**src/rtl/fifo_arb_pkg.sv**
```systemverilog
// Shared types and helpers for the write-port arbiter in front of Async_fifo.
package fifo_arb_pkg;

    typedef enum logic {
        IDLE  = 1'b0,
        BURST = 1'b1
    } state_t;

    localparam int unsigned MAX_NREQ = 8;
    localparam int unsigned PICK_W   = 3;
    localparam int unsigned CAND_W   = PICK_W + 1;

    typedef struct packed {
        logic              found;
        logic [PICK_W-1:0] idx;
    } pick_t;

    // Index width for n requesters; never below one bit.
    function automatic int unsigned idx_w(input int unsigned n);
        return (n > 1) ? $clog2(n) : 1;
    endfunction

    // First set bit of req[0..n-1] searching ptr, ptr+1, ... with explicit wrap at n.
    function automatic pick_t rr_find_first(input logic [MAX_NREQ-1:0] req,
                                            input logic [PICK_W-1:0]   ptr,
                                            input logic [CAND_W-1:0]   n);
        pick_t             res;
        logic [CAND_W-1:0] cand;
        res = '0;
        for (int k = 0; k < MAX_NREQ; k++) begin
            cand = {1'b0, ptr} + CAND_W'(k);
            if (cand >= n) begin
                cand = cand - n;
            end
            if ((CAND_W'(k) < n) && !res.found && req[cand[PICK_W-1:0]]) begin
                res.found = 1'b1;
                res.idx   = cand[PICK_W-1:0];
            end
        end
        return res;
    endfunction

endpackage

```
**src/rtl/fifo_wr_arbiter_rr_pick.sv**
```systemverilog
// Combinational round-robin priority encoder: first requester at or after ptr.
module rr_pick
    import fifo_arb_pkg::*;
#(
    parameter int unsigned NREQ = 4,
    parameter int unsigned OW   = 2
) (
    input  logic [NREQ-1:0] req,
    input  logic [OW-1:0]   ptr,
    output logic [OW-1:0]   idx_c,
    output logic            any_c
);

    pick_t pick;

    always_comb begin
        pick  = rr_find_first(MAX_NREQ'(req), PICK_W'(ptr), CAND_W'(NREQ));
        idx_c = OW'(pick.idx);
        any_c = pick.found;
    end

endmodule

```
**src/rtl/fifo_wr_arbiter.sv**
```systemverilog
// Round-robin, burst-locked arbiter sharing the Async_fifo write port among NREQ requesters.
module fifo_wr_arbiter
    import fifo_arb_pkg::*;
#(
    parameter  int unsigned WIDTH     = 4,
    parameter  int unsigned NREQ      = 4,
    parameter  int unsigned MAX_BURST = 4,
    localparam int unsigned OW        = idx_w(NREQ)
) (
    input  logic                  wclk,
    input  logic                  wreset_n,
    input  logic [NREQ-1:0]       req_valid,
    input  logic [NREQ*WIDTH-1:0] req_data,
    output logic [NREQ-1:0]       req_gnt,
    input  logic                  fifo_full,
    output logic                  wen,
    output logic [WIDTH-1:0]      wdata,
    output logic [OW-1:0]         owner,
    output logic                  busy
);

    localparam int unsigned CW = $clog2(MAX_BURST + 1);

    state_t          state, next_state;
    logic [OW-1:0]   rr_ptr, next_rr;
    logic [OW-1:0]   next_owner;
    logic [CW-1:0]   burst_cnt, next_cnt;
    logic [OW-1:0]   pick_idx;
    logic            pick_any;
    logic            release_c;

    rr_pick #(
        .NREQ (NREQ),
        .OW   (OW)
    ) u_rr_pick (
        .req   (req_valid),
        .ptr   (rr_ptr),
        .idx_c (pick_idx),
        .any_c (pick_any)
    );

    always_ff @(posedge wclk or negedge wreset_n) begin
        if (!wreset_n) begin
            state     <= IDLE;
            rr_ptr    <= '0;
            owner     <= '0;
            burst_cnt <= '0;
        end else begin
            state     <= next_state;
            rr_ptr    <= next_rr;
            owner     <= next_owner;
            burst_cnt <= next_cnt;
        end
    end

    // Write strobes follow the owner's valid in the same cycle; full always wins.
    always_comb begin
        next_state = state;
        next_rr    = rr_ptr;
        next_owner = owner;
        next_cnt   = burst_cnt;
        wen        = 1'b0;
        req_gnt    = '0;
        wdata      = '0;
        release_c  = 1'b0;
        case (state)
            IDLE: begin
                if (pick_any) begin
                    next_owner = pick_idx;
                    next_cnt   = '0;
                    next_state = BURST;
                end
            end
            BURST: begin
                for (int i = 0; i < NREQ; i++) begin
                    if (owner == OW'(i)) begin
                        wdata = req_data[i*WIDTH +: WIDTH];
                    end
                end
                wen = req_valid[owner] & ~fifo_full;
                for (int i = 0; i < NREQ; i++) begin
                    req_gnt[i] = wen & (owner == OW'(i));
                end
                if (wen) begin
                    if (burst_cnt == CW'(MAX_BURST - 1)) begin
                        release_c = 1'b1;
                    end else begin
                        next_cnt = burst_cnt + CW'(1);
                    end
                end else if (!fifo_full) begin
                    release_c = 1'b1;
                end
            end
            default: next_state = IDLE;
        endcase
        if (release_c) begin
            next_state = IDLE;
            next_cnt   = '0;
            next_rr    = (owner == OW'(NREQ - 1)) ? '0 : owner + OW'(1);
        end
    end

    assign busy = (state == BURST);

endmodule

```
**config.mk**
```make
export PLATFORM = asap7
export DESIGN_NAME = fifo_wr_arbiter
export DESIGN_NICKNAME = d
export VERILOG_FILES = /design/src/rtl/fifo_arb_pkg.sv /design/src/rtl/fifo_wr_arbiter_rr_pick.sv /design/src/rtl/fifo_wr_arbiter.sv
export SDC_FILE = /design/constraint.sdc
export NUM_CORES = 1
export LEC_CHECK = 0
export BUFFER_PORTS_ARGS = -buffer_cell BUFx3_ASAP7_75t_R
export CAP_MARGIN = 5
export CORE_UTILIZATION = 45
export CORNER = TC
export CTS_BUF_LIST = BUFx8_ASAP7_75t_R
export DETAILED_ROUTE_END_ITERATION = 16
export PLACE_DENSITY = 0.8
export SKIP_CTS_REPAIR_TIMING = 1
export SYNTH_ARGS = -nofsm -noshare
export SYNTH_HDL_FRONTEND = slang
export SYNTH_SLANG_ARGS = --single-unit
```
**constraint.sdc**
```tcl
# times in ps, capacitances in fF
create_clock -name wclk -period 235 [get_ports wclk]
set_input_delay 23.5 -clock wclk [delete_from_list [all_inputs] [get_ports wclk]]
set_output_delay 23.5 -clock wclk [all_outputs]
set_load 0.5 [all_outputs]
```
**asap7_excerpts/config.mk**
```make
# From asap7/config.mk (excerpt)
# A value set with ?= is a default, which the design's own settings replace.
export DONT_USE_CELLS          = *x1p*_ASAP7* *xp*_ASAP7*
export DONT_USE_CELLS          += SDF* ICG*
export IO_PLACER_H             ?= M4
export IO_PLACER_V             ?= M5
export MIN_ROUTING_LAYER       ?= M2
export MIN_CLK_ROUTING_LAYER   ?= M4
export MAX_ROUTING_LAYER       ?= M7
```
**asap7_excerpts/tech.lef**
```lef
# From asap7/lef/asap7_tech_1x_201209.lef (excerpt)
LAYER M1
  TYPE ROUTING ;
  DIRECTION VERTICAL ;
  PITCH 0.036 ;
  WIDTH 0.018 ;
END M1
LAYER M2
  TYPE ROUTING ;
  DIRECTION HORIZONTAL ;
  WIDTH 0.018 ;
  PITCH 0.045 0.036 ;
END M2
LAYER M3
  TYPE ROUTING ;
  DIRECTION VERTICAL ;
  PITCH 0.036 ;
  WIDTH 0.018 ;
END M3
LAYER M4
  TYPE ROUTING ;
  DIRECTION HORIZONTAL ;
  PITCH 0.048 ;
  WIDTH 0.024 ;
END M4
LAYER M5
  TYPE ROUTING ;
  DIRECTION VERTICAL ;
  PITCH 0.048 ;
  WIDTH 0.024 ;
END M5
LAYER M6
  TYPE ROUTING ;
  DIRECTION HORIZONTAL ;
  PITCH 0.064 ;
  WIDTH 0.032 ;
END M6
LAYER M7
  TYPE ROUTING ;
  DIRECTION VERTICAL ;
  PITCH 0.064 ;
  WIDTH 0.032 ;
  TYPE ROUTING ;
  DIRECTION VERTICAL ;
END M7
# From asap7/lef/asap7sc7p5t_28_R_1x_220121a.lef (excerpt)
SITE asap7sc7p5t
  CLASS CORE ;
  SIZE 0.054 BY 0.270 ;
END asap7sc7p5t
```
**asap7_excerpts/setRC.tcl**
```tcl
# From asap7/setRC.tcl (excerpt)
# Resistance in kohm and capacitance in fF, per um of wire. Final timing uses extracted values instead.
set_layer_rc -layer M2 -resistance 4.62311E-02 -capacitance 1.84542E-01
set_layer_rc -layer M3 -resistance 3.63251E-02 -capacitance 1.53955E-01
set_layer_rc -layer M4 -resistance 2.03083E-02 -capacitance 1.89434E-01
set_layer_rc -layer M5 -resistance 1.93005E-02 -capacitance 1.71593E-01
set_layer_rc -layer M6 -resistance 1.18619E-02 -capacitance 1.76146E-01
set_layer_rc -layer M7 -resistance 1.25311E-02 -capacitance 1.47030E-01
set_wire_rc -signal -resistance 3.23151E-02 -capacitance 1.73323E-01
set_wire_rc -clock -resistance 5.13971E-02 -capacitance 1.44549E-01
```
**asap7_excerpts/cells.lib**
```liberty
/* Excerpt of the cell library that the flow read, with its values unchanged. Cells: for some kinds
   of gate, the type with the most total area after synthesis (run 1). Some cells of the worst setup
   path after synthesis (run 1) are included. Some of that path's arcs have their delay table, in
   full. Of an arc's conditions, only those that set its delay on the path are kept. The other
   tables are samples, cut to their first index points. Units and nominal conditions, the same in
   each file, are given once. Everything else is left out. */
/* asap7/lib/NLDM/asap7sc7p5t_AO_RVT_TT_nldm_211120.lib.gz */
library (asap7sc7p5t_AO_RVT_TT_nldm_211120) {
  delay_model : table_lookup;
  capacitive_load_unit (1,ff);
  leakage_power_unit : "1pW";
  time_unit : "1ps";
  voltage_unit : "1V";
  nom_temperature : 25;
  nom_voltage : 0.7;
  operating_conditions (PVT_0P7V_25C) {
    process : 1;
    temperature : 25;
    voltage : 0.7;
  }
  cell (AO21x1_ASAP7_75t_R) {
    area : 0.08748;
    leakage_power () {
      value : 121.333;
    }
    pin (Y) {
      direction : output;
      function : "(A1 * A2) + (B)";
    }
    pin (A1) {
      direction : input;
      capacitance : 0.556025;
    }
    pin (A2) {
      direction : input;
      capacitance : 0.57002;
    }
    pin (B) {
      direction : input;
      capacitance : 0.570737;
    }
  }
}
/* asap7/lib/NLDM/asap7sc7p5t_OA_RVT_TT_nldm_211120.lib.gz */
library (asap7sc7p5t_OA_RVT_TT_nldm_211120) {
  lu_table_template (delay_template_7x7_x1) {
    variable_1 : input_net_transition;
    variable_2 : total_output_net_capacitance;
  }
  cell (OA211x2_ASAP7_75t_R) {
    area : 0.11664;
    leakage_power () {
      value : 158.446;
    }
    pin (Y) {
      direction : output;
      function : "(A1 * B * C) + (A2 * B * C)";
      timing () {
        related_pin : "B";
        timing_sense : positive_unate;
        timing_type : combinational;
        when : "(A1 * A2 * C)";
        cell_fall (delay_template_7x7_x1) {
          index_1 ("5, 10, 20, 40, 80, 160, 320");
          index_2 ("1.44, 2.88, 5.76, 11.52, 23.04, 46.08, 92.16");
          values ( \
            "35.09, 39.0991, 45.5272, 56.2338, 75.6081, 113.393, 188.486", \
            "36.8354, 40.8781, 47.2683, 57.9714, 77.4708, 115.231, 190.341", \
            "40.1358, 44.159, 50.5925, 61.3056, 80.8182, 118.601, 193.693", \
            "47.7278, 51.6978, 58.1822, 68.9126, 88.4301, 126.244, 201.343", \
            "61.6576, 65.7377, 72.195, 82.9658, 102.491, 140.269, 215.308", \
            "82.877, 87.5061, 94.5731, 105.796, 125.486, 163.275, 238.28", \
            "113.474, 118.779, 126.622, 138.773, 158.961, 196.839, 271.905" \
          );
        }
      }
    }
    pin (A1) {
      direction : input;
      capacitance : 0.488092;
    }
    pin (A2) {
      direction : input;
      capacitance : 0.516908;
    }
    pin (B) {
      direction : input;
      capacitance : 0.393812;
    }
    pin (C) {
      direction : input;
      capacitance : 0.404454;
    }
  }
}
/* asap7/lib/NLDM/asap7sc7p5t_SEQ_RVT_TT_nldm_220123.lib */
library (asap7sc7p5t_SEQ_RVT_TT_nldm_220123) {
  lu_table_template (delay_template_7x7) {
    variable_1 : input_net_transition;
    variable_2 : total_output_net_capacitance;
  }
  power_lut_template (passive_power_template_7x1) {
    variable_1 : input_transition_time;
  }
  cell (DFFASRHQNx1_ASAP7_75t_R) {
    area : 0.37908;
    leakage_power () {
      value : 288.555;
    }
    pin (QN) {
      direction : output;
      function : "IQN";
      timing () {
        related_pin : "CLK";
        timing_sense : non_unate;
        timing_type : rising_edge;
        cell_fall (delay_template_7x7) {
          index_1 ("5, 10, 20, 40, 80, 160, 320");
          index_2 ("0.72, 1.44, 2.88, 5.76, 11.52, 23.04, 46.08");
          values ( \
            "52.3163, 58.133, 67.2161, 80.6453, 102.26, 141.037, 216.121", \
            "54.0278, 59.8579, 68.9454, 82.3745, 103.994, 142.767, 217.848", \
            "57.3852, 63.2169, 72.3062, 85.7377, 107.359, 146.133, 221.215", \
            "63.0432, 68.8819, 77.9739, 91.4094, 113.046, 151.79, 226.828", \
            "71.2421, 77.1001, 86.1947, 99.6339, 121.274, 160.028, 235.072", \
            "82.509, 88.3227, 97.4044, 110.844, 132.466, 171.227, 246.26", \
            "97.6352, 103.419, 112.47, 125.896, 147.549, 186.348, 261.403" \
          );
        }
      }
    }
    pin (CLK) {
      direction : input;
      capacitance : 0.462899;
      internal_power () {
        when : "(!D * !RESETN * !SETN * !QN)";
        rise_power (passive_power_template_7x1) {
          index_1 ("5, 10");
          values ( \
            "0.267014, 0.264108" \
          );
        }
      }
    }
    pin (D) {
      direction : input;
      capacitance : 0.561679;
    }
    pin (RESETN) {
      direction : input;
      capacitance : 0.73979;
    }
    pin (SETN) {
      direction : input;
      capacitance : 1.07945;
    }
    ff (IQN,IQNN) {
      clear : "!SETN";
      clocked_on : "CLK";
      next_state : "!D";
      preset : "!RESETN";
    }
  }
}
/* asap7/lib/NLDM/asap7sc7p5t_SIMPLE_RVT_TT_nldm_211120.lib.gz */
library (asap7sc7p5t_SIMPLE_RVT_TT_nldm_211120) {
  lu_table_template (delay_template_7x7_x1) {
    variable_1 : input_net_transition;
    variable_2 : total_output_net_capacitance;
  }
  cell (AND2x2_ASAP7_75t_R) {
    area : 0.08748;
    leakage_power () {
      value : 149.786;
    }
    pin (Y) {
      direction : output;
      function : "(A * B)";
    }
    pin (A) {
      direction : input;
      capacitance : 0.483326;
    }
    pin (B) {
      direction : input;
      capacitance : 0.526322;
    }
  }
  cell (OR3x1_ASAP7_75t_R) {
    area : 0.08748;
    pin (Y) {
      direction : output;
      function : "(A) + (B) + (C)";
      timing () {
        related_pin : "C";
        timing_sense : positive_unate;
        timing_type : combinational;
        cell_fall (delay_template_7x7_x1) {
          index_1 ("5, 10, 20, 40, 80, 160, 320");
          index_2 ("0.72, 1.44, 2.88, 5.76, 11.52, 23.04, 46.08");
          values ( \
            "27.9606, 31.5357, 37.4773, 47.77, 66.8839, 104.335, 178.991", \
            "29.074, 32.6708, 38.621, 48.8835, 68.0187, 105.477, 180.134", \
            "31.1625, 34.7543, 40.6799, 50.9759, 70.111, 107.56, 182.219", \
            "34.8504, 38.4776, 44.4442, 54.7112, 73.8859, 111.315, 185.969", \
            "40.131, 43.9123, 50.0861, 60.5315, 79.814, 117.305, 191.944", \
            "47.9471, 51.9898, 58.5046, 69.3361, 88.8213, 126.511, 201.259", \
            "60.1479, 64.6324, 71.6151, 82.9485, 102.859, 140.383, 215.225" \
          );
        }
      }
    }
    pin (A) {
      direction : input;
      capacitance : 0.591509;
    }
    pin (B) {
      direction : input;
      capacitance : 0.553062;
    }
    pin (C) {
      direction : input;
      capacitance : 0.553348;
    }
  }
}
```
## Word-level counts from Yosys, hierarchy flattened

Cells that the tools add are included.
Widths: inputs -> output; s select.

| storage, ports and cells | value |
|---|---|
| bits of input ports | 23 |
| bits in read-only memories | 0 |
| latch bits | 0 |
| word-level logic and storage cells | 83 |
| memories | 0 |
| output and inout port bits | 12 |
| flip-flop bits (word level) | 8 |
| memory bits (writable) | 0 |

| operators by class | value |
|---|---|
| multiply operators | 0 |
| shift operators | 0 |
| bitwise gates (word level) | 7 |
| order comparisons | 9 |
| reductions and logical operators | 9 |
| add/subtract/negate cells | 9 |
| divide/modulo/power cells | 0 |
| equality and inequality tests | 7 |
| muxes and demuxes | 38 |

Operator list:

| operator | number |
|---|---|
| $mux 4 | 10 |
| $mux 3 | 8 |
| $lt 3x4->1 const B | 4 |
| $mux 1 | 13 |
| $bmux 1 s3 | 4 |
| $ge 4x3->1 const B | 3 |
| $sub 3x3->3 const B | 3 |
| $add 2x2->3 const B | 2 |
| $pmux 3 s2 | 1 |
| $and 1x1->1 | 5 |
| $eq 2x2->1 const B | 2 |
| $add 2x1->3 const B | 1 |
| $add 3x1->3 const B | 1 |
| $eq 3x2->1 const B | 1 |
| $ge 2x3->1 const B | 1 |
| $logic_and 1x1->1 | 3 |
| $logic_not 1->1 | 3 |
| $lt 2x3->1 const B | 1 |
| $ne 3x1->1 const B | 1 |
| $ne 3x2->1 const B | 1 |
| $ne 3x3->1 const B | 1 |
| $reduce_and 3->1 | 1 |
| $sub 2x3->3 const B | 1 |
| $add 2x1->2 const B | 1 |
| 6 further kinds | 7 |

## Logic depth before layout (Yosys ltp)

Gate-level depths: netlist (run 1).

| depth | value |
|---|---|
| depth after elaboration | 17 |
| gate-level depth with buffers | 7 |
| gate-level depth less buffers | 5 |

## Modules after synthesis

Synthesis (run 1) repeated with hierarchy kept, for this count alone.

| unflattened totals | value |
|---|---|
| cell total of the unflattened synthesis | 95 |
| area, all modules | 10.862 µm² |

By module, submodules not included:

| module | area an instance (µm²) | instances | cells each | sequential area each (µm²) |
|---|---|---|---|---|
| fifo_wr_arbiter | 9.667 | 1 | 82 | 3.033 |
| rr_pick | 1.196 | 1 | 13 | 0.000 |

## Worst setup path after synthesis (run 1)

Ideal clock, no wire load.

| path | value |
|---|---|
| path type | register to register |
| start point | register state (netlist: busy) |
| end point | register rr_ptr[1] |
| setup slack | -17.8 ps |
| period minus slack after synthesis | 252.8 ps |
| data arrival time | 234.0 ps |
| stages on the path, launching flop included | 8 |
| data required time | 216.2 ps |
| cell sequence | DFFASRHQNx1 -> BUFx6f -> OR3x2 -> OR3x1 -> OA211x2 -> BUFx6f -> NOR2x1 -> AO21x2 |

| between the ends | value |
|---|---|
| longest elaborated chain between the ends | 1 |

Ends and longest elaborated chain:

| item | RTL line | source |
|---|---|---|
| start: declaration | fifo_wr_arbiter.sv:24 | `state_t state, next_state;` |
| start signal: assignment | fifo_wr_arbiter.sv:49 | `state <= next_state;` |
| $mux 1 | fifo_wr_arbiter.sv:66 | `case (state)` |
| end signal: assignment | fifo_wr_arbiter.sv:50 | `rr_ptr <= next_rr;` |
| end: declaration | fifo_wr_arbiter.sv:25 | `logic [OW-1:0] rr_ptr, next_rr;` |

Every way passes these cells.
A chain may end at the register's enable or synchronous reset.

## Worst setup path in the final report (run 1)

| path | value |
|---|---|
| start point | register owner[0] |
| end point | output req_gnt[3] |

| between the ends | value |
|---|---|
| longest elaborated chain between the ends | 5 |
| elaborated cells between the ends (all ways) | 6 |
| those cells by class | eq/ne (1); mux (3); bitwise (2) |

Ends and longest elaborated chain:

| item | RTL line | source |
|---|---|---|
| start: declaration | fifo_wr_arbiter.sv:18 | `output logic [OW-1:0] owner,` |
| start signal: assignment | fifo_wr_arbiter.sv:51 | `owner <= next_owner;` |
| $bmux 1 s2 | fifo_wr_arbiter.sv:80 | `wen = req_valid[owner] & ~fifo_full;` |
| $mux 1 (implied by the code) | fifo_wr_arbiter.sv:80 |  |
| $and 1x1->1 | fifo_wr_arbiter.sv:80 |  |
| $and 1x1->1 * | fifo_wr_arbiter.sv:82 | `req_gnt[i] = wen & (owner == OW'(i));` |
| $mux 4 * | fifo_wr_arbiter.sv:66 |  |
| end: declaration | fifo_wr_arbiter.sv:14 | `output logic [NREQ-1:0] req_gnt,` |

Every way passes the cells marked *; elsewhere a longest branch is shown, timed or not. The select of a mux whose other input is x is not followed.

## The excerpt's cells in the synthesized netlist (run 1)

Cells by type:

| library cell | number | total area (µm²) |
|---|---|---|
| DFFASRHQNx1 | 8 | 3.033 |
| AND2x2 | 12 | 1.050 |
| AO21x1 | 11 | 0.962 |
| OA211x2 | 8 | 0.933 |
| OR3x1 | 6 | 0.525 |
| types not in the excerpt (23) | 54 | 5.161 |
| total | 99 | 11.664 |

## Worst setup path after synthesis (run 1), arc by arc

Ideal clock, no wire load.

| start of the path | value |
|---|---|
| path type | register to register |
| clock arrival at the launching flip-flop | 0.0 ps |

Arcs:

| library cell | arc | edge in and out | input transition (ps) | load (fF) | arc delay (ps) | output arrival (ps) |
|---|---|---|---|---|---|---|
| DFFASRHQNx1 | CLK -> QN | rise -> fall | 0.0 | 1.20 | 54.5 | 54.5 |
| BUFx6f | A -> Y | fall -> fall | 25.6 | 5.25 | 24.8 | 79.3 |
| OR3x2 | B -> Y | fall -> fall | 11.1 | 3.64 | 41.6 | 120.9 |
| OR3x1 | C -> Y | fall -> fall | 22.2 | 0.39 | 29.9 | 150.8 |
| OA211x2 | B -> Y | fall -> fall | 10.5 | 1.20 | 36.3 | 187.1 |
| BUFx6f | A -> Y | fall -> fall | 14.8 | 4.72 | 20.8 | 207.9 |
| NOR2x1 | A -> Y | fall -> rise | 10.1 | 0.57 | 10.4 | 218.4 |
| AO21x2 | B -> Y | rise -> rise | 10.6 | 0.56 | 15.6 | 234.0 |

| end of the path | value |
|---|---|
| data arrival time | 234.0 ps |
| data required time | 216.2 ps |
| setup slack | -17.8 ps |

==> results of run 1 <==
## layer usage
metal  track usage  vias to the layer above  part of all wire
M7               0                        -                 0
M6               0                        0                 0
M5          0.0418                        0             0.086
M4          0.0250                       28             0.079
M3           0.148                       58              0.51
M2           0.143                      586              0.33
M1               -                      445                 -
## critical path, cell delays in order, from the launching register on
cell         delay (ps)
DFFASRHQNx1          76
AND2x4               31
AO21x1               24
OR2x2                24
OA211x2              38
AND3x1               20
BUFx3                17
## sequential cells by signal, indices dropped and copies added, names as in the netlist
| signal | flops |
|---|---|
| owner | 2 |
| rr_ptr | 2 |
| burst_cnt | 3 |
| busy | 1 |
## power by group through the flow
| stage | sequential [mW] | combinational [mW] | clock [mW] |
|---|---|---|---|
| 6_report | 0.0839 | 0.320 | 0.0590 |
| 2_1_floorplan | 0.0780 | 0.216 | 0 |
| 4_1_cts | 0.0832 | 0.294 | 0.0592 |
| 5_1_grt | 0.0850 | 0.333 | 0.0611 |
| 3_3_place_gp | 0.0828 | 0.289 | 0 |
| 3_5_place_dp | 0.0837 | 0.291 | 0 |
## cells in the mapped netlist, types with 2 or more instances
cell type,n,area (µm²)
OA211x2,8,0.933
INVx1,8,0.350
OR2x2,6,0.525
AND2x2,12,1.05
OA21x2,3,0.306
AND3x2,3,0.306
OR3x1,6,0.525
DFFASRHQNx1,8,3.03
AO21x2,2,0.204
BUFx2,3,0.219
AND3x1,5,0.437
NOR2x1,4,0.350
NAND2x1,4,0.350
OAI21x1,2,0.233
BUFx6f,2,0.292
AO21x1,11,0.962
## logic make-up (layout without fill, tap and decap cells)
kind of cell,count (synthesis),in the layout,synth area share
AND/OR/NAND/NOR,43,43,0.334
AO/OA/AOI/OAI,32,32,0.308
buffers and inverters,14,61,0.0813
flip-flops,8,8,0.260
other,1,8,0.00375
XOR/XNOR,1,1,0.0138
## layout make-up
| type | instances | share of cell area |
|---|---|---|
| clock buffers | 3 | 0.0296 |
| inverters | 8 | 0.0214 |
| multi-input cells | 76 | 0.447 |
| flip-flops and latches | 8 | 0.171 |
| well taps | 36 | 0.0592 |
| tie cells | 8 | 0.0197 |
| repair buffers | 50 | 0.252 |
## through the flow
stage,TNS [ps],cells,cell area [µm²],hold slack [ps],setup WS [ps]
after floorplan,-111,106,12.0,2.34,-17.8
final,-436,189,17.7,8.91,-61.0
after global placement,-67.4,179,16.4,19.5,-7.06
after CTS,-457,182,16.9,-25.0,-61.3
after global routing,-499,189,17.7,10.8,-67.4
after detailed placement,-102,179,16.4,19.8,-11.5
## path summary, 6_finish.rpt
kind / start / to / slack (ps)
max in group asynchronous: wreset_n / burst_cnt[1]$_DFFE_PN0P_ / 214
hold / removal: wreset_n / rr_ptr[1]$_DFFE_PN0P_ / 9
min in group wclk: fifo_full / burst_cnt[0]$_DFFE_PN0P_ / 12
setup reg to reg: busy$_DFF_PN0_ / burst_cnt[2]$_DFFE_PN0P_ / -12
hold reg to reg: burst_cnt[0]$_DFFE_PN0P_ / burst_cnt[0]$_DFFE_PN0P_ / 72
setup / recovery: owner[0]$_DFFE_PN0P_ / req_gnt[3] / -61
==> impl_metrics.ini, run 1 <==
[outcome]
status = complete, but fails checks
violations = setup timing

[synthesis]
ys_async_sr_fraction = 1.00
ys_types = 28
ys_seq_area_frac = 0.260
avgSynthCellArea_um2 = 0.118
ys.flop_type = DFFASRHQNx1
yosys_warnings = 1
ys_ff_latch = 8
netlist_instances = 99
synth_area_um2 = 11.7

[clock_tree]
h-tree-depth = 1
clockBufferDepth = 2
numClockSinks = 8
tritoncts = done
clk_pin_slew_worst_paths_ps = 11
root_buffer = BUFx8
cts_buffers = 3
insertion_delay_ps = 42

[drt]
drcViolationCount = 0
vias = 1117
first_iter_violations = 24
firstDrtPassIters = 3
wl_per_cell_um = 1.54
wl_um = 292
m3_length_um = 148
antenna_left = 0
wirelength_m2_um = 96
m4WireLength_um = 23
vias_per_cell = 5.91

[power_and_ir_drop]
total_power_uw = 463
combPwrFrac = 0.691
swShare = 0.342
p_seq_frac = 0.181
peakVddDrop_mv = 10.2
p_per_area_mw_per_mm2 = 26100
internal_power_uw = 304
p_leak_nw = 15.1
power.switching_uw = 158
pwr-share-clk = 0.128

[cells_and_area]
fillers = 135
diodes = 0
final_common_cell = BUFx3
ff_latch_area_um2 = 3.03
multi_input_area_um2 = 7.93
layout.nets = 178
fin_util = 0.726
area_delta_synth_final_pct = 52.0
drive_above_1_share = 0.608
final_cell_mix = BUFx3, AO21x1, OA211x2, DFFASRHQNx1, TIEHIx1

[placement]
globalplace.congestion = 0.478
dp.final_hpwl_um = 220
port_buffers = 34

[sta]
rsz0062_at_grt = yes
setup_viol_count_final = 12
fin_ws_ps = -61.0
tightest_slew_ps = 53.8
slew_headroom = 0.832
fin_crit_sh = 1.26
finalCriticalPeriod_ps = 296
fmax_mhz = 3380
skew_ps = 1.12
slew_violations = 0
hold_viol = 0

[die]
die-width_um = 7.09
core_area_um2 = 24.4
die_area_um2 = 50.3
rows = 18
io_pins = 35
start_util = 0.478
die_h_um = 7.09

[global_route]
grtUsageTotal = 0.0730
first_global_vias = 1060
grt_max_degree = 13
grt-ovfl-total = 0
grt_pass1_wl_um = 465

[setup_path]
end_kind = primary output
path_class = flop to primary output
reg2regPathDepth = 5
required_ps = 212
critPathMaxFanout = 5
startpoint_type = flop
arrival_ps = 273

[run]
max_cap_viol_count = 0

[worst_hold_path]
hold_path.class = input pin to asynchronous set/reset pin
Power figures use the tool's default switching activity.
==> inputs of run 2 (changes only) <==
--- a/config.mk
+++ b/config.mk
@@ -7,11 +7,14 @@
 export LEC_CHECK = 0
 export BUFFER_PORTS_ARGS = -buffer_cell BUFx3_ASAP7_75t_R
 export CAP_MARGIN = 5
-export CORE_UTILIZATION = 45
+export CELL_PAD_IN_SITES_DETAIL_PLACEMENT = 1
+export CELL_PAD_IN_SITES_GLOBAL_PLACEMENT = 1
+export CORE_MARGIN = 1.5
+export CORE_UTILIZATION = 34
 export CORNER = TC
 export CTS_BUF_LIST = BUFx8_ASAP7_75t_R
 export DETAILED_ROUTE_END_ITERATION = 16
-export PLACE_DENSITY = 0.8
+export PLACE_DENSITY = 0.81
 export SKIP_CTS_REPAIR_TIMING = 1
 export SYNTH_ARGS = -nofsm -noshare
 export SYNTH_HDL_FRONTEND = slang
==> run 2 against run 1 <==
Compared with the run above: the run still ends with setup timing unresolved; clock power shrank 3%; die area grew 56%; sequential power shrank 0.6%; worst setup slack gained 1.6 ps; maximum frequency grew 0.55%; power shrank 1.8%; clock skew shrank 0.41 ps; combinational power shrank 2%; design area is the same; via count grew 1.6%; core utilization shrank 19 points; clock-buffer cell count is the same; critical path type unchanged.
==> impl_metrics.ini, run 2 (synthesis gave the netlist of run 1 again) <==
[outcome]
status = complete, but fails checks
violations = setup timing

[global_route]
grt_util_m2 = 0.0910
first_global_vias = 1144
use_m3 = 0.114
grt_pass1_wl_um = 513
top_usage_layer = M3
grt_max_degree = 13
m4_usage = 0.0178
grt-ovfl-total = 0
grtUsageTotal = 0.0514

[sta]
rsz0062_at_grt = yes
slew_headroom = 0.838
fin_ws_ps = -59.4
tns_ps = -507
slew_violations = 0
finalCriticalPeriod_ps = 294
fmax_mhz = 3400
fin_crit_sh = 1.25
whs_ps = 9.70
hold_viol = 0
tightest_slew_ps = 51.9
setup_viol_count_final = 13
skew_ps = 0.713

[cells_and_area]
final_area_um2 = 17.7
diodes = 0
largest_register_ff_count = 3
final_cell_mix = BUFx3, AO21x1, AND2x2
layout.nets = 177
drive_above_1_share = 0.612
area_delta_synth_final_pct = 52.0
reg.largest.list = burst_cnt (3), owner (2), rr_ptr (2)
fillers = 267
final_common_cell = BUFx3
top_register = burst_cnt

[setup_path]
crit_path_start = owner[0]$_DFFE_PN0P_
reg2regPathDepth = 6
worst_r2r_startpoint = busy$_DFF_PN0_
end_kind = primary output
crit_end = wdata[3]
critPathMaxFanout = 8
arrival_ps = 271
required_ps = 212
path_class = flop to primary output
startpoint_type = flop
worst_r2r_endpoint = rr_ptr[0]$_DFFE_PN0P_
regToRegSetupSlack_ps = -24

[die]
die_area_um2 = 78.4
die-width_um = 8.86
start_util = 0.353
io_pins = 35
die_h_um = 8.86
rows = 21
core_area_um2 = 33.1

[drt]
antenna_left = 0
vias = 1135
first_iter_violations = 10
firstDrtPassIters = 2
wl_um = 323
wl_per_cell_um = 1.66
drcViolationCount = 0
vias_per_cell = 5.85

[worst_hold_path]
hold_path.class = input pin to asynchronous set/reset pin

[power_and_ir_drop]
p_leak_nw = 14.8
total_power_uw = 454
p_per_area_mw_per_mm2 = 25600
peakVddDrop_mv = 11.5

[placement]
port_buffers = 34
place_area_um2 = 16.4
globalplace.congestion = 0.474
dp.final_hpwl_um = 271

[run]
max_cap_viol_count = 0

[clock_tree]
clockBufferDepth = 2
clk_pin_slew_worst_paths_ps = 10
cts_buffers = 3
h-tree-depth = 1
root_buffer = BUFx8
tritoncts = done
insertion_delay_ps = 41
numClockSinks = 8
run 2: cell types whose count changed in the layout (fill, tap and decap cells not counted), sizes merged:
| cell | change |
|---|---|
| BUF | -1 |
run 2: per-layer routing:
metal	up-vias	wire length, µm
M1	443	-
M5	0	30
M2	595	105
M7	-	0
M4	35	17
M6	0	0
M3	62	170
run 2: metrics by stage:
step / utilization / cells / worst slack, ps
CTS: 0.513 / 187 / -59.2
detailed placement: 0.497 / 184 / -14.6
finish: 0.536 / 194 / -59.4
global route: 0.536 / 194 / -65.0
floorplan: - / 106 / -17.8
global placement: 0.497 / 184 / -11.2
run 2: worst min path at each step:
stage	from	end	slack, ps	depth (start not counted)
final	wreset_n	rr_ptr[1]$_DFFE_PN0P_	10	3
after global routing	wreset_n	rr_ptr[1]$_DFFE_PN0P_	11	3
after CTS	wreset_n	rr_ptr[1]$_DFFE_PN0P_	-24	1
after detailed placement	wreset_n	rr_ptr[1]$_DFFE_PN0P_	20	1
after global placement	wreset_n	rr_ptr[0]$_DFFE_PN0P_	20	1
after floorplan	wreset_n	burst_cnt[0]$_DFFE_PN0P_	2	0
run 2: power breakdown:
part	switching, mW	total, mW	leakage [nW]	internal, mW
Clock	0.0139	0.0570	0.716	0.0430
Sequential	0.0199	0.0834	1.37	0.0635
Combinational	0.122	0.314	12.7	0.192
Total	0.156	0.454	14.8	0.299
run 2: area by class of cell:
cell class	instances	area (µm²)	share of cell area
Multi-Input combinational cell	76	7.81	0.441
Timing Repair Buffer	49	4.40	0.248
Sequential cell	8	3.03	0.171
Tap cell	42	1.22	0.0691
Clock buffer	3	0.525	0.0296
Inverter	8	0.379	0.0214
Tie cell	8	0.350	0.0197
run 2: critical path, stage by stage (launching register included):
cell and delay, ps:
DFFASRHQNx1 75, BUFx3 36, AND2x2 22, AO21x1 21, OR2x2 22, OA211x2 34, BUFx3 18
==> inputs of run 3 (changes only) <==
--- a/config.mk
+++ b/config.mk
@@ -14,7 +14,7 @@
 export CORNER = TC
 export CTS_BUF_LIST = BUFx8_ASAP7_75t_R
 export DETAILED_ROUTE_END_ITERATION = 16
-export PLACE_DENSITY = 0.81
+export PLACE_DENSITY = 0.75
 export SKIP_CTS_REPAIR_TIMING = 1
 export SYNTH_ARGS = -nofsm -noshare
 export SYNTH_HDL_FRONTEND = slang
==> run 3 against run 2 <==
Compared with the run above: the flow still finishes with violations (setup timing); non-clock buffer count increased by 2; hold slack improved by 0.83 ps; cell count increased by 1.0%; critical path depth unchanged; clock skew about the same; via count decreased by 1.5%; clock power about the same; register-to-register slack improved by 11 ps; die area unchanged; first-iteration DRC count increased by 60%; critical path type unchanged.
==> impl_metrics.ini, run 3 (synthesis gave the netlist of run 1 again) <==
[cells_and_area]
reg.largest.list = burst_cnt (3), owner (2), rr_ptr (2)
drive_above_1_share = 0.604
largest_register_ff_count = 3
layout.nets = 179
diodes = 0
final_common_cell = BUFx3
area_delta_synth_final_pct = 53.6
top_register = burst_cnt
fillers = 269
final_cell_mix = BUFx3, AO21x1
final_cells = 196

[worst_hold_path]
hold_path.class = input pin to asynchronous set/reset pin

[setup_path]
slowest_stage = DFFASRHQNx1
arrival_ps = 270
worstPathCellList = AND2x4 > AO21x1 > OR2x2 > OA211x2 > AND3x1 > BUFx3
path_class = flop to primary output
worst_r2r_endpoint = burst_cnt[2]$_DFFE_PN0P_
startpoint_type = flop
worst_r2r_startpoint = busy$_DFF_PN0_
critPathMaxFanout = 5
critPathMaxStageDelay_ps = 75
regToRegSetupSlack_ps = -13
required_ps = 212
reg2regPathDepth = 6
end_kind = primary output

[sta]
fmax_mhz = 3410
fin_ws_ps = -58.5
setup_viol_count_final = 12
rsz0062_at_grt = yes
slew_violations = 0
finalCriticalPeriod_ps = 293
whs_ps = 10.5
fin_crit_sh = 1.25
skew_ps = 0.674
tightest_slew_ps = 53.1
slew_headroom = 0.834
hold_viol = 0

[clock_tree]
root_buffer = BUFx8
cts_buffers = 3
h-tree-depth = 1
clk_pin_slew_worst_paths_ps = 10
tritoncts = done
insertion_delay_ps = 41
clockBufferDepth = 2
numClockSinks = 8

[drt]
vias = 1118
wl_per_cell_um = 1.63
wl_um = 320
first_iter_violations = 16
firstDrtPassIters = 2
drcViolationCount = 0
antenna_left = 0
vias_per_cell = 5.70

[outcome]
violations = setup timing
status = complete, but fails checks

[power_and_ir_drop]
swShare = 0.337
peakVddDrop_mv = 11.7
p_leak_nw = 15.1
internal_power_uw = 306
total_power_uw = 461
combPwrFrac = 0.698
pwr-share-clk = 0.123
p_per_area_mw_per_mm2 = 25700
p_seq_frac = 0.179
power.switching_uw = 156

[global_route]
use_m3 = 0.108
grt-ovfl-total = 0
grt_util_m2 = 0.0982
grtUsageTotal = 0.0496
top_usage_layer = M3
m4_usage = 0.0183
grt_max_degree = 13
first_global_vias = 1127
grt_pass1_wl_um = 511

[die]
rows = 21
die-width_um = 8.86
die_h_um = 8.86
core_area_um2 = 33.1
die_area_um2 = 78.4
io_pins = 35
start_util = 0.353

[placement]
dp.final_hpwl_um = 271
globalplace.congestion = 0.464
post-place-ws_ps = -11.8
port_buffers = 34
dp_cells = 185

[run]
max_cap_viol_count = 0
## run 3: layout make-up
class	count	area, µm²	area share
Sequential cell	8	3.03	0.169
Clock buffer	3	0.525	0.0293
Tie cell	8	0.350	0.0195
Multi-Input combinational cell	76	7.87	0.439
Timing Repair Buffer	51	4.55	0.254
Inverter	8	0.365	0.0203
Tap cell	42	1.22	0.0683
## run 3: worst max-delay path, delay by kind of cell, from the launching register on
kind                   cells  cell delay, ps
buffers and inverters      1              17
AOI/OAI and AO/OA          2              62
DFF                        1              75
and+or+nand+nor            3              74
## run 3: metal layers
| metal | up-vias | wire, µm |
|---|---|---|
| M2 | 584 | 115 |
| M3 | 56 | 164 |
| M7 | - | 0 |
| M6 | 0 | 0 |
| M1 | 447 | - |
| M4 | 29 | 16 |
| M5 | 2 | 23 |
## run 3: how the worst max path moves through the flow
stage | from | end | slack [ps] | depth (start not counted)
detailed placement | owner[0]$_DFFE_PN0P_ | req_gnt[1] | -12 | 6
global placement | busy$_DFF_PN0_ | burst_cnt[2]$_DFFE_PN0P_ | -9 | 5
global route | owner[0]$_DFFE_PN0P_ | req_gnt[3] | -65 | 6
floorplan | busy$_DFF_PN0_ | rr_ptr[1]$_DFFE_PN0P_ | -18 | 7
finish | owner[0]$_DFFE_PN0P_ | req_gnt[1] | -58 | 6
CTS | owner[0]$_DFFE_PN0P_ | req_gnt[1] | -57 | 6
## run 3: per-stage QoR
| step | TNS, ps | cell area [µm²] | utilization |
|---|---|---|---|
| finish | -437 | 17.9 | 0.542 |
| CTS | -429 | 17.1 | 0.516 |
| floorplan | -111 | 12.0 | - |
| global placement | -84.3 | 16.5 | 0.500 |
| global route | -503 | 17.9 | 0.542 |
| detailed placement | -109 | 16.5 | 0.500 |
## run 3: power groups by stage
| stage | Sequential (mW) | Combinational, mW | Clock (mW) |
|---|---|---|---|
| after floorplan | 0.0780 | 0.216 | 0 |
| after global placement | 0.0828 | 0.293 | 0 |
| final | 0.0827 | 0.322 | 0.0567 |
| after CTS | 0.0829 | 0.297 | 0.0572 |
| after global routing | 0.0843 | 0.337 | 0.0586 |
| after detailed placement | 0.0836 | 0.296 | 0 |
